[src/rtl/hub75_pkg.sv]
// hub75_pkg
//   Shared definitions for the HUB75 frame-buffer arbiter:
//   - fb_state_t : arbiter FSM state encoding
//   - req_idx_t  : requester index (readout vs. writer), also used for the
//                  round-robin "last served" memory.
package hub75_pkg;

  typedef enum logic [1:0] {
    IDLE   = 2'd0,
    OWN_RD = 2'd1,
    OWN_WR = 2'd2,
    TURN   = 2'd3
  } fb_state_t;

  typedef enum logic {
    REQ_RD = 1'b0,
    REQ_WR = 1'b1
  } req_idx_t;

endpackage

[src/rtl/hub75_fb_if.sv]
// hub75_fb_if
//   Bundles the two requester handshakes, the writer access lines and the
//   muxed frame-buffer port.
//   master : requester/frame-buffer side (drives req/rel/addr/write lines,
//            observes grants, muxed port and timeout_err)
//   slave  : arbiter side
interface hub75_fb_if #(
  parameter int ADDR_WIDTH = 13,
  parameter int DATA_WIDTH = 16
);
  localparam int MASK_WIDTH = DATA_WIDTH / 4;

  logic                  rd_req;
  logic                  rd_gnt;
  logic                  rd_rel;
  logic [ADDR_WIDTH-1:0] rd_addr;

  logic                  wr_req;
  logic                  wr_gnt;
  logic                  wr_rel;
  logic [ADDR_WIDTH-1:0] wr_addr;
  logic [DATA_WIDTH-1:0] wr_data;
  logic [MASK_WIDTH-1:0] wr_mask;
  logic                  wr_ena;

  logic [ADDR_WIDTH-1:0] fb_addr;
  logic [DATA_WIDTH-1:0] fb_wr_data;
  logic [MASK_WIDTH-1:0] fb_wr_mask;
  logic                  fb_wr_ena;

  logic                  timeout_err;

  modport master (
    output rd_req, rd_rel, rd_addr,
    output wr_req, wr_rel, wr_addr, wr_data, wr_mask, wr_ena,
    input  rd_gnt, wr_gnt,
    input  fb_addr, fb_wr_data, fb_wr_mask, fb_wr_ena,
    input  timeout_err
  );

  modport slave (
    input  rd_req, rd_rel, rd_addr,
    input  wr_req, wr_rel, wr_addr, wr_data, wr_mask, wr_ena,
    output rd_gnt, wr_gnt,
    output fb_addr, fb_wr_data, fb_wr_mask, fb_wr_ena,
    output timeout_err
  );

endinterface

[src/rtl/hub75_rr_arb2.sv]
// hub75_rr_arb2
//   Two-way round-robin pick between the readout and writer requesters.
//   Ports:
//     req_rd, req_wr : request levels
//     last           : requester served most recently
//     valid          : at least one request present
//     pick           : chosen requester (meaningful only when valid)
module hub75_rr_arb2
  import hub75_pkg::*;
(
  input  logic     req_rd,
  input  logic     req_wr,
  input  req_idx_t last,
  output logic     valid,
  output req_idx_t pick
);

  always_comb begin
    valid = req_rd | req_wr;
    pick  = REQ_RD;
    if (req_rd && req_wr) begin
      // contention: the one not served last wins
      pick = (last == REQ_RD) ? REQ_WR : REQ_RD;
    end else if (req_wr) begin
      pick = REQ_WR;
    end
  end

endmodule

[src/rtl/hub75_fb_arbiter.sv]
// hub75_fb_arbiter
//   Arbitrates a single frame-buffer port between a read-only readout engine
//   and a writer. Ownership is granted with a one-cycle registered gnt pulse,
//   held until the owner pulses rel (or the hold timer expires), and always
//   followed by one dead TURN cycle.
//   Ports:
//     clk, rst_n   : clock, asynchronous active-low reset
//     bus (slave)  : requester handshakes, writer lines, muxed frame-buffer
//                    port and timeout_err pulse
//
//   state  | meaning
//   -------+-----------------------------------------------------------
//   IDLE   | nobody owns the buffer; pending requests are arbitrated
//   OWN_RD | readout engine owns the buffer (address only, no writes)
//   OWN_WR | writer owns the buffer; write lines pass through
//   TURN   | single dead cycle after a release before the next grant
module hub75_fb_arbiter
  import hub75_pkg::*;
#(
  parameter int ADDR_WIDTH = 13,
  parameter int DATA_WIDTH = 16,
  parameter int TIMEOUT    = 1024
) (
  input logic       clk,
  input logic       rst_n,
  hub75_fb_if.slave bus
);

  localparam int MASK_WIDTH = DATA_WIDTH / 4;
  localparam int CNT_W      = $clog2(TIMEOUT);
  localparam logic [CNT_W-1:0] HOLD_LAST = CNT_W'(TIMEOUT - 1);
  localparam logic [CNT_W-1:0] HOLD_ONE  = CNT_W'(1);

  fb_state_t             state_q, state_d;
  req_idx_t              last_q, last_d;
  logic                  rd_gnt_q, rd_gnt_d;
  logic                  wr_gnt_q, wr_gnt_d;
  logic                  tmo_q, tmo_d;
  logic [CNT_W-1:0]      hold_q, hold_d;
  logic [ADDR_WIDTH-1:0] addr_hold_q;
  logic [ADDR_WIDTH-1:0] fb_addr_c;
  logic                  owner_rel;
  logic                  arb_valid;
  req_idx_t              arb_pick;

  hub75_rr_arb2 u_rr (
    .req_rd (bus.rd_req),
    .req_wr (bus.wr_req),
    .last   (last_q),
    .valid  (arb_valid),
    .pick   (arb_pick)
  );

  always_ff @(posedge clk or negedge rst_n) begin
    if (!rst_n) begin
      state_q     <= IDLE;
      last_q      <= REQ_WR;  // so the readout engine wins the first contention
      rd_gnt_q    <= 1'b0;
      wr_gnt_q    <= 1'b0;
      tmo_q       <= 1'b0;
      hold_q      <= '0;
      addr_hold_q <= '0;
    end else begin
      state_q     <= state_d;
      last_q      <= last_d;
      rd_gnt_q    <= rd_gnt_d;
      wr_gnt_q    <= wr_gnt_d;
      tmo_q       <= tmo_d;
      hold_q      <= hold_d;
      addr_hold_q <= fb_addr_c;
    end
  end

  always_comb begin
    state_d   = state_q;
    last_d    = last_q;
    rd_gnt_d  = 1'b0;
    wr_gnt_d  = 1'b0;
    tmo_d     = 1'b0;
    hold_d    = hold_q;
    owner_rel = 1'b0;

    case (state_q)
      IDLE: begin
        hold_d = '0;
        if (arb_valid) begin
          last_d = arb_pick;
          if (arb_pick == REQ_RD) begin
            state_d  = OWN_RD;
            rd_gnt_d = 1'b1;
          end else begin
            state_d  = OWN_WR;
            wr_gnt_d = 1'b1;
          end
        end
      end

      OWN_RD, OWN_WR: begin
        // only the current owner can release; the other rel is ignored
        owner_rel = (state_q == OWN_RD) ? bus.rd_rel : bus.wr_rel;
        if (owner_rel) begin
          state_d = TURN;
        end else if (hold_q == HOLD_LAST) begin
          state_d = TURN;
          tmo_d   = 1'b1;
        end else begin
          hold_d = hold_q + HOLD_ONE;
        end
      end

      TURN: begin
        state_d = IDLE;
        hold_d  = '0;
      end

      default: begin
        state_d = IDLE;
      end
    endcase
  end

  // Address follows the owner combinationally so the gnt cycle already
  // presents the owner's address; otherwise the last driven value is held.
  always_comb begin
    case (state_q)
      OWN_RD:  fb_addr_c = bus.rd_addr;
      OWN_WR:  fb_addr_c = bus.wr_addr;
      default: fb_addr_c = addr_hold_q;
    endcase
  end

  // Write lines are gated on the state register only, so an asynchronous
  // reset kills fb_wr_ena in the same instant.
  assign bus.fb_addr     = fb_addr_c;
  assign bus.fb_wr_ena   = (state_q == OWN_WR) ? bus.wr_ena  : 1'b0;
  assign bus.fb_wr_data  = (state_q == OWN_WR) ? bus.wr_data : '0;
  assign bus.fb_wr_mask  = (state_q == OWN_WR) ? bus.wr_mask : {MASK_WIDTH{1'b0}};
  assign bus.rd_gnt      = rd_gnt_q;
  assign bus.wr_gnt      = wr_gnt_q;
  assign bus.timeout_err = tmo_q;

endmodule

[src/flat_wrapper.sv]
// flat-port wrapper written by rule: the top's interface ports become plain ports
module hub75_fb_arbiter_flat import hub75_pkg::*;
#(
  parameter int ADDR_WIDTH = 13,
  parameter int DATA_WIDTH = 16,
  parameter int TIMEOUT    = 1024
)
  (clk, rst_n, bus_rd_req, bus_rd_rel, bus_rd_addr, bus_wr_req, bus_wr_rel, bus_wr_addr, bus_wr_data, bus_wr_mask, bus_wr_ena, bus_rd_gnt, bus_wr_gnt, bus_fb_addr, bus_fb_wr_data, bus_fb_wr_mask, bus_fb_wr_ena, bus_timeout_err);
  hub75_fb_if #(.ADDR_WIDTH(ADDR_WIDTH), .DATA_WIDTH(DATA_WIDTH)) bus_i ();
  input logic clk;
  input logic rst_n;
  input wire logic [$bits(bus_i.rd_req)-1:0] bus_rd_req;
  input wire logic [$bits(bus_i.rd_rel)-1:0] bus_rd_rel;
  input wire logic [$bits(bus_i.rd_addr)-1:0] bus_rd_addr;
  input wire logic [$bits(bus_i.wr_req)-1:0] bus_wr_req;
  input wire logic [$bits(bus_i.wr_rel)-1:0] bus_wr_rel;
  input wire logic [$bits(bus_i.wr_addr)-1:0] bus_wr_addr;
  input wire logic [$bits(bus_i.wr_data)-1:0] bus_wr_data;
  input wire logic [$bits(bus_i.wr_mask)-1:0] bus_wr_mask;
  input wire logic [$bits(bus_i.wr_ena)-1:0] bus_wr_ena;
  output wire logic [$bits(bus_i.rd_gnt)-1:0] bus_rd_gnt;
  output wire logic [$bits(bus_i.wr_gnt)-1:0] bus_wr_gnt;
  output wire logic [$bits(bus_i.fb_addr)-1:0] bus_fb_addr;
  output wire logic [$bits(bus_i.fb_wr_data)-1:0] bus_fb_wr_data;
  output wire logic [$bits(bus_i.fb_wr_mask)-1:0] bus_fb_wr_mask;
  output wire logic [$bits(bus_i.fb_wr_ena)-1:0] bus_fb_wr_ena;
  output wire logic [$bits(bus_i.timeout_err)-1:0] bus_timeout_err;
  assign bus_i.rd_req = bus_rd_req;
  assign bus_i.rd_rel = bus_rd_rel;
  assign bus_i.rd_addr = bus_rd_addr;
  assign bus_i.wr_req = bus_wr_req;
  assign bus_i.wr_rel = bus_wr_rel;
  assign bus_i.wr_addr = bus_wr_addr;
  assign bus_i.wr_data = bus_wr_data;
  assign bus_i.wr_mask = bus_wr_mask;
  assign bus_i.wr_ena = bus_wr_ena;
  assign bus_rd_gnt = bus_i.rd_gnt;
  assign bus_wr_gnt = bus_i.wr_gnt;
  assign bus_fb_addr = bus_i.fb_addr;
  assign bus_fb_wr_data = bus_i.fb_wr_data;
  assign bus_fb_wr_mask = bus_i.fb_wr_mask;
  assign bus_fb_wr_ena = bus_i.fb_wr_ena;
  assign bus_timeout_err = bus_i.timeout_err;
  hub75_fb_arbiter #(.ADDR_WIDTH(ADDR_WIDTH), .DATA_WIDTH(DATA_WIDTH), .TIMEOUT(TIMEOUT)) u_core (.clk(clk), .rst_n(rst_n), .bus(bus_i));
endmodule
[config.mk]
export PLATFORM = asap7
export DESIGN_NAME = hub75_fb_arbiter_flat
export DESIGN_NICKNAME = d
export VERILOG_FILES = /design/src/rtl/hub75_pkg.sv /design/src/rtl/hub75_fb_if.sv /design/src/rtl/hub75_rr_arb2.sv /design/src/rtl/hub75_fb_arbiter.sv /design/src/flat_wrapper.sv
export SDC_FILE = /design/constraint.sdc
export NUM_CORES = 1
export LEC_CHECK = 0
export BUFFER_PORTS_ARGS = -buffer_cell BUFx2_ASAP7_75t_R
export CAP_MARGIN = 5
export CORE_MARGIN = 1
export CORE_UTILIZATION = 44
export CORNER = BC
export CTS_CLUSTER_DIAMETER = 50
export DETAILED_ROUTE_END_ITERATION = 6
export PLACE_DENSITY_LB_ADDON = 0.08
export SLEW_MARGIN = 0
export SYNTH_ARGS = -nofsm -noshare
export SYNTH_HDL_FRONTEND = slang
export SYNTH_SLANG_ARGS = --single-unit
[constraint.sdc]
# times in ps, capacitances in fF
create_clock -name clk -period 220 [get_ports clk]
set_clock_uncertainty 20 [all_clocks]
set_input_delay 55 -clock clk [delete_from_list [all_inputs] [get_ports clk]]
set_output_delay 55 -clock clk [all_outputs]
set_load 5 [all_outputs]
==> results of run 1 <==
cells in the mapped netlist:
library cell | count | share of area
OR3x1 | 5 | 0.017
XOR2x2 | 1 | 0.0061
INVx1 | 11 | 0.018
OA211x2 | 12 | 0.054
OA21x2 | 15 | 0.059
AND3x2 | 1 | 0.0039
INVx8 | 1 | 0.0056
AND3x1 | 26 | 0.087
OR5x1 | 2 | 0.0089
AND2x2 | 6 | 0.020
BUFx3 | 1 | 0.0034
OR2x2 | 5 | 0.017
BUFx2 | 11 | 0.031
TIEHIx1 | 1 | 0.0017
AOI21x1 | 2 | 0.0089
AO221x1 | 3 | 0.017
OAI22x1 | 1 | 0.0056
AO21x1 | 15 | 0.050
AO22x1 | 1 | 0.0050
BUFx12f | 1 | 0.010
XNOR2x2 | 1 | 0.0061
NAND2x1 | 24 | 0.080
OAI21x1 | 3 | 0.013
NOR3x1 | 1 | 0.0061
AND4x1 | 1 | 0.0039
AND2x4 | 1 | 0.0056
DFFASRHQNx1 | 29 | 0.42
NOR2x1 | 7 | 0.023
OR4x1 | 3 | 0.012
registers in the layout, summed over array words and instances, names as in the netlist:
register / count
u_core.hold_q: 10
u_core.last_q: 1
u_core.bus.rd_gnt: 1
u_core.state_q: 2
u_core.bus.timeout_err: 1
u_core.bus.wr_gnt: 1
u_core.addr_hold_q: 13
cell usage in the layout, fill, tap and decap left out, types with 5 or more instances in the layout:
cell type / netlist / routed
TIEHIx1: 1 / 29
OR3x1: 5 / 5
BUFx2: 11 / 61
OA211x2: 12 / 12
AO21x1: 15 / 8
AND3x2: 1 / 21
BUFx6f: 0 / 16
AND3x1: 26 / 6
BUFx3: 1 / 49
OA21x2: 15 / 15
AND2x2: 6 / 5
INVx1: 11 / 11
NOR2x1: 7 / 7
DFFASRHQNx1: 29 / 29
AO21x2: 0 / 7
NAND2x1: 24 / 24
layout make-up:
type / count / area [µm²] / share of cell area
Clock buffer: 7 / 0.612 / 0.0152
Clock inverter: 1 / 0.0729 / 0.00181
Inverter: 12 / 0.627 / 0.0156
Multi-Input combinational cell: 136 / 13.9 / 0.345
Sequential cell: 29 / 11.0 / 0.273
Tap cell: 56 / 1.63 / 0.0406
Tie cell: 29 / 1.27 / 0.0315
Timing Repair Buffer: 122 / 11.2 / 0.277
layer usage:
metal  routed length, µm  vias up  global-route usage
M7                     0        -                   0
M6                     0        0                   0
M5                    48        0              0.0427
M4                    83       63              0.0540
M3                   302      182               0.151
M2                   188     1207               0.146
M1                     -      924                   -
per-stage QoR:
step | hold WS, ps | total power, mW | setup WS, ps
after floorplan | 9.21 | 1.16 | -12.6
after global placement | 22.8 | 1.45 | -11.2
after detailed placement | 23.0 | 1.45 | -13.3
after CTS | 9.19 | 1.76 | -51.8
after global routing | 8.96 | 1.83 | -59.2
final | 9.58 | 1.78 | -51.7
cells by family (layout without fill, tap and decap cells):
group | Yosys count | count (layout) | share of synthesized area
simple gates | 82 | 82 | 0.285
compound gates | 52 | 52 | 0.212
flops | 29 | 29 | 0.421
buf+inv | 25 | 142 | 0.0681
xor+xnor | 2 | 2 | 0.0123
other cells | 1 | 29 | 0.00168
what timing repair did:
item	CTS	global route
setup endpoints to repair	36	36
pin swaps	4	5
gates resized for setup	60	3
setup buffers	2	3
where the power goes:
part	total [mW]	switching, mW	internal [mW]
Sequential	0.322	0.0523	0.269
Clock	0.131	0.0719	0.0590
Combinational	1.32	0.630	0.693
Total	1.78	0.755	1.02
final timing paths:
| path | start | end | slack, ps | cells after the start |
|---|---|---|---|---|
| max reg2reg | u_core.state_q[1] | u_core.hold_q[5] | -17 | 8 |
| max | u_core.state_q[1] | bus_fb_addr[0] | -52 | 7 |
| min reg2reg | u_core.hold_q[9] | u_core.hold_q[9] | 23 | 1 |
| min in group clk | bus_rd_req | u_core.bus.rd_gnt | 10 | 2 |
| min | rst_n | u_core.bus.timeout_err | 10 | 1 |
| max in group asynchronous | rst_n | u_core.last_q | 127 | 1 |
==> results.toml, run 1 <==
[status]
status = "finished, violations left"
violations = "negative setup slack"

[worst_hold_path]
min_path_type = "primary input to async pin"

[route]
dr.pass1.iters = 4
drtIter0Drc = 43
wirelength_um = 622
ant_nets = 0
viasPerCell = 6.06
post_drt_wl_per_cell_um = 1.59
drc_errors = 0
via_count = 2376

[floorplanning]
die_area_um2 = 94.1
rows = 28
die_y_um = 9.70
io_pins = 90
start_util = 0.450
die_w_um = 9.70
core_area_um2 = 58.0

[timing]
slew_headroom = 0.704
fin_ws_ps = -51.7
hold_violations = 0
clock.fmax_mhz = 3680
rsz0062_at_grt = "yes"
post-route-period-util = 1.24
fin_setup_tns_ps = -1561
maxSlewViolCount = 0
tightest_slew_ps = 94.6
setup_viol = 37
min_period_ps = 272

[clock_network]
clock_sink_count = 29
clk_latency_ps = 37
tritoncts = "built"
holdBufCountCts = 0
root_buffer = "BUFx2"
clk_pin_slew_worst_paths_ps = 22
cts_buffers = 5
cts_max_path_buffers = 2
htree_levels = 2

[cells_and_area]
fillers = 335
final_util = 0.694
nNetsFinal = 388
stdcell_area_um2 = 40.2
drive_above_1_share = 0.604
diodes = 0
area_growth_syn_to_layout_pct = 54.1
fin_cells = 392

[synth]
ys_types = 29
yosysWarningCount = 1
seq_area_frac_synth = 0.421
syn-cell-area_um2 = 26.1
ys_ff_latch = 29
syn_area_per_cell_um2 = 0.137
netlist_instances = 191

[worst_setup_path]
worst_setup_path_end_kind = "output pin"
arrival_ps = 197
critPathMaxFanout = 7
worstSetupStartpointType = "flip-flop"
crit_type = "flip-flop to output pin"
path_cells = "BUFx6f > INVx8 > BUFx12f > NAND2x1 > OA211x2 > AO21x1 > BUFx3"
slowest_delay_ps = 48
path_delay_family = "buffers and inverters"
worst-path-buf-inv = 4
required_ps = 145
crit_path_top_delay_cell = "DFFASRHQNx1"

[power]
vdd_drop_max_mv = 7.46
powerDensity_nw_per_um2 = 44100
p_leak_nw = 23.2

[global_route]
grt_max_degree = 31
gr-total-overflow = 0
grt_pass1_vias = 2293
grt_use_total = 0.0796
grt_pass1_wl_um = 999

[job]
drv_cap = 0

[placement]
dpl.hpwl_um = 482
port_buffers = 89
finalWeightedCongestion = 0.532
dp_cells = 379
place_area_um2 = 37.5
(Power assumes the default switching activity.)
==> run 2: changes to the inputs <==
- CORE_UTILIZATION: 44 -> 49
- REMOVE_ABC_BUFFERS: default -> 1
- clock period: 220 -> 280 ps (I/O delays scaled with it)
==> results.toml, run 2 (synthesis results as in run 1) <==
[clock_network]
clock_sink_count = 29
htree_levels = 2
root_buffer = "BUFx2"
tritoncts = "built"
holdBufCountCts = 0
clk_pin_slew_worst_paths_ps = 19
cts_buffers = 5
clk_latency_ps = 37
cts_max_path_buffers = 2

[power]
power_mw = 1.30
vdd_drop_max_mv = 8.38
powerDensity_nw_per_um2 = 34400
p_leak_nw = 20.2

[route]
ant_nets = 0
viasPerCell = 6.24
drc_errors = 0
post_drt_wl_per_cell_um = 1.66
via_count = 2329
drtIter0Drc = 43
dr.pass1.iters = 4
wirelength_um = 620

[status]
status = "finished, violations left"
violations = "negative setup slack"

[cells_and_area]
largest_reg_flops = 13
drive_above_1_share = 0.495
area_growth_syn_to_layout_pct = 44.9
reg.largest.list = "u_core.addr_hold_q (13), u_core.hold_q (10), u_core.state_q (2)"
nNetsFinal = 373
stdcell_area_um2 = 37.8
top_register = "u_core.addr_hold_q"
layout_commonest_cell = "BUFx2"
diodes = 0
final_cell_mix = "BUFx2, BUFx3, DFFASRHQNx1, TIEHIx1, AND3x1"

[global_route]
grt_pass1_wl_mm = 1.01
grt_use_total = 0.0897
gr-total-overflow = 0
grt_pass1_vias = 2210
grt_max_degree = 38

[placement]
port_buffers = 89
dpl.hpwl_um = 464
finalWeightedCongestion = 0.590
place_area_um2 = 34.9

[worst_setup_path]
worstReg2RegStart = "u_core.state_q[0]"
crit_type = "flip-flop to output pin"
arrival_ps = 198
worstSetupStartpointType = "flip-flop"
required_ps = 190
r2r_cells = 5
worst_setup_path_end_kind = "output pin"
r2r_end = "u_core.hold_q[5]"
worst-r2r-setup-slack_ps = 47
critPathMaxFanout = 7

[floorplanning]
io_pins = 90
core_area_um2 = 50.8
die_area_um2 = 86.5
rows = 26
start_util = 0.514
die_y_um = 9.30
die_w_um = 9.30

[timing]
hold_ws_ps = 22.7
fin_ws_ps = -7.82
fin_setup_tns_ps = -70.9
maxSlewViolCount = 0
min_period_ps = 288
rsz0062_at_grt = "yes"
clock.fmax_mhz = 3470
slew_headroom = 0.715
setup_viol = 13
tightest_slew_ps = 91.3
post-route-period-util = 1.03
hold_violations = 0

[worst_hold_path]
hold_end = "u_core.hold_q[9]"
min-delay-start = "u_core.hold_q[9]"
min_path_cells = 1
min_path_type = "flip-flop to flip-flop"

[job]
drv_cap = 0
[run 2: cell count changes in the layout (fill, tap and decap cells not counted), sizes merged]
cell and change:
INV -1, BUF -14
[run 2: per-layer routing]
metal,vias to the layer above,GRT usage,wire length (µm)
M7,-,0,0
M6,0,0,0
M5,0,0.0318,29
M4,26,0.0745,111
M3,177,0.148,256
M2,1232,0.193,223
M1,894,-,-
[run 2: through the flow]
step           utilization  setup WS, ps  cells
4_1_cts              0.740         -4.21    373
6_report             0.745         -7.82    373
3_3_place_gp         0.686          10.2    354
5_1_grt              0.745         -13.7    373
3_5_place_dp         0.686          6.66    354
2_1_floorplan            -         -63.2    206
[run 2: worst max path at each step]
stage	from	to	cells after the start
3_3_place_gp	u_core.state_q[1]	bus_fb_addr[6]	6
4_1_cts	u_core.state_q[1]	bus_fb_addr[11]	7
2_1_floorplan	u_core.state_q[0]	bus_fb_addr[1]	5
5_1_grt	u_core.state_q[1]	bus_fb_addr[11]	7
6_report	u_core.state_q[1]	bus_fb_addr[3]	7
3_5_place_dp	u_core.state_q[1]	bus_fb_addr[6]	6
[run 2: where the power goes]
part,total [mW],switching (mW),internal (mW)
Clock,0.134,0.0542,0.0798
Combinational,0.909,0.476,0.433
Sequential,0.258,0.0461,0.212
[run 2: timing repair]
action | in CTS | in global routing
setup endpoints to repair | 29 | 29
pin swaps | 0 | 6
gates cloned | 2 | 0
setup buffers | 10 | 0
resized for setup | 21 | 14
[run 2: worst max-delay path: stages (launching register included)]
cell         delay (ps)
DFFASRHQNx1          47
BUFx6f               19
INVx8                 8
BUFx12f              14
NAND2x1               6
OA211x2              27
AO21x1               19
BUFx3                18
[run 2: area by class of cell]
cell class,count,area (µm²)
Multi-Input combinational cell,136,13.6
Fill cell,277,12.9
Sequential cell,29,11.0
Timing Repair Buffer,107,8.94
Tap cell,52,1.52
Tie cell,29,1.27
Clock buffer,8,0.948
Inverter,12,0.627
==> run 3: changes to the inputs <==
- SKIP_LAST_GASP: default -> 1
==> results.toml, run 3 (synthesis results as in run 1) <==
[worst_setup_path]
r2r_cells = 7
worst_setup_path_end_kind = "output pin"
arrival_ps = 198
critPathMaxFanout = 7
crit_end = "bus_fb_addr[3]"
required_ps = 190
worstSetupStartpoint = "u_core.state_q[1]"
worst-r2r-setup-slack_ps = 48
crit_type = "flip-flop to output pin"
worstSetupStartpointType = "flip-flop"
worstReg2RegStart = "u_core.state_q[1]"
r2r_end = "u_core.hold_q[5]"

[route]
dr.pass1.iters = 2
via_count = 2340
viasPerCell = 6.27
route.m3.wl_um = 256
drc_errors = 0
wirelength_um = 617
top_layer_used = "M5"
m4WireLength_um = 112
drt-m2-wl_um = 219
drtIter0Drc = 43
ant_nets = 0
post_drt_wl_per_cell_um = 1.65

[floorplanning]
rows = 26
io_pins = 90
core_area_um2 = 50.8
die_area_um2 = 86.5
die_w_um = 9.30
die_y_um = 9.30
start_util = 0.514

[timing]
min_period_ps = 288
post-route-period-util = 1.03
tightest_slew_ps = 91.4
hold_ws_ps = 22.7
fin_setup_tns_ps = -67.6
hold_violations = 0
rsz0062_at_grt = "yes"
clock.fmax_mhz = 3480
slew_headroom = 0.715
setup_viol = 13
maxSlewViolCount = 0
fin_ws_ps = -7.64

[cells_and_area]
reg.largest.list = "u_core.addr_hold_q (13), u_core.hold_q (10), u_core.state_q (2)"
top_register = "u_core.addr_hold_q"
multi_input_area_um2 = 13.5
final_util = 0.744
drive_above_1_share = 0.492
diodes = 0
layout_commonest_cell = "BUFx2"
stdcell_area_um2 = 37.8
fillers = 279
register_area_um2 = 11.0
largest_reg_flops = 13
final_cell_mix = "BUFx2, BUFx3, DFFASRHQNx1, TIEHIx1, AND3x1"
fin_cells = 373
nNetsFinal = 373
area_growth_syn_to_layout_pct = 44.7

[clock_network]
tritoncts = "built"
cts_max_path_buffers = 2
htree_levels = 2
clock_sink_count = 29
cts_buffers = 5
clk_latency_ps = 37
clk_pin_slew_worst_paths_ps = 18
root_buffer = "BUFx2"

[power]
powerDensity_nw_per_um2 = 34300
vdd_drop_max_mv = 8.37
p_leak_nw = 20.1
power_mw = 1.30

[placement]
dp_cells = 354
pre_cts_slack_ps = 6.66
finalWeightedCongestion = 0.590
place_area_um2 = 34.9
port_buffers = 89
dpl.hpwl_um = 464

[status]
violations = "negative setup slack"
status = "finished, violations left"

[global_route]
grt_pass1_vias = 2210
grt_max_degree = 38
grt_pass1_wl_mm = 1.01
grt_use_total = 0.0897
gr-total-overflow = 0

[worst_hold_path]
min_path_type = "flip-flop to flip-flop"

[job]
drv_cap = 0
## run 3: cell types whose count changed in the layout (fill, tap and decap cells not counted)
cell / delta
NAND2x1: +1
NAND2x2: -1
## run 3: worst min-delay path by stage
| stage | start | end | slack (ps) | depth (start not counted) |
|---|---|---|---|---|
| 2_1_floorplan | u_core.hold_q[9] | u_core.hold_q[9] | 20 | 1 |
| 3_3_place_gp | u_core.hold_q[9] | u_core.hold_q[9] | 22 | 1 |
| 3_5_place_dp | u_core.hold_q[9] | u_core.hold_q[9] | 23 | 1 |
| 4_1_cts | u_core.hold_q[9] | u_core.hold_q[9] | 23 | 1 |
| 5_1_grt | bus_rd_req | u_core.bus.rd_gnt | 23 | 2 |
| 6_report | u_core.hold_q[9] | u_core.hold_q[9] | 23 | 1 |
## run 3: cell type report
| cell class | instances | area share |
|---|---|---|
| clock buffer | 8 | 0.0251 |
| inverter | 12 | 0.0166 |
| multi-input combinational | 136 | 0.357 |
| sequential | 29 | 0.291 |
| tap | 52 | 0.0401 |
| tie | 29 | 0.0336 |
| timing repair buffer | 107 | 0.236 |
## run 3: routing by layer
metal / GRT usage / up-vias
M7: 0 / -
M6: 0 / 0
M5: 0.0318 / 0
M4: 0.0745 / 32
M3: 0.148 / 176
M2: 0.193 / 1238
M1: - / 894
## run 3: worst max-delay path: stages, from the launching register on
cell and delay, ps:
DFFASRHQNx1 47, BUFx6f 19, INVx8 8, BUFx12f 14, NAND2x1 6, OA211x2 27, AO21x1 19, BUFx3 18
## run 3: power breakdown
| group | leakage (nW) | switching [mW] | internal, mW |
|---|---|---|---|
| sequential | 3.20 | 0.0449 | 0.212 |
| combinational | 16.2 | 0.475 | 0.432 |
| clock | 0.750 | 0.0541 | 0.0798 |
## run 3: timing repair
item                                    4_1_cts  5_1_grt
endpoints found under the setup margin       29       29
cloned                                        2        0
hold buffers                                  0        0
pin swaps                                     0        6
setup buffers                                10        0
endpoints found under the hold margin         0        0
resized for setup                            21       13
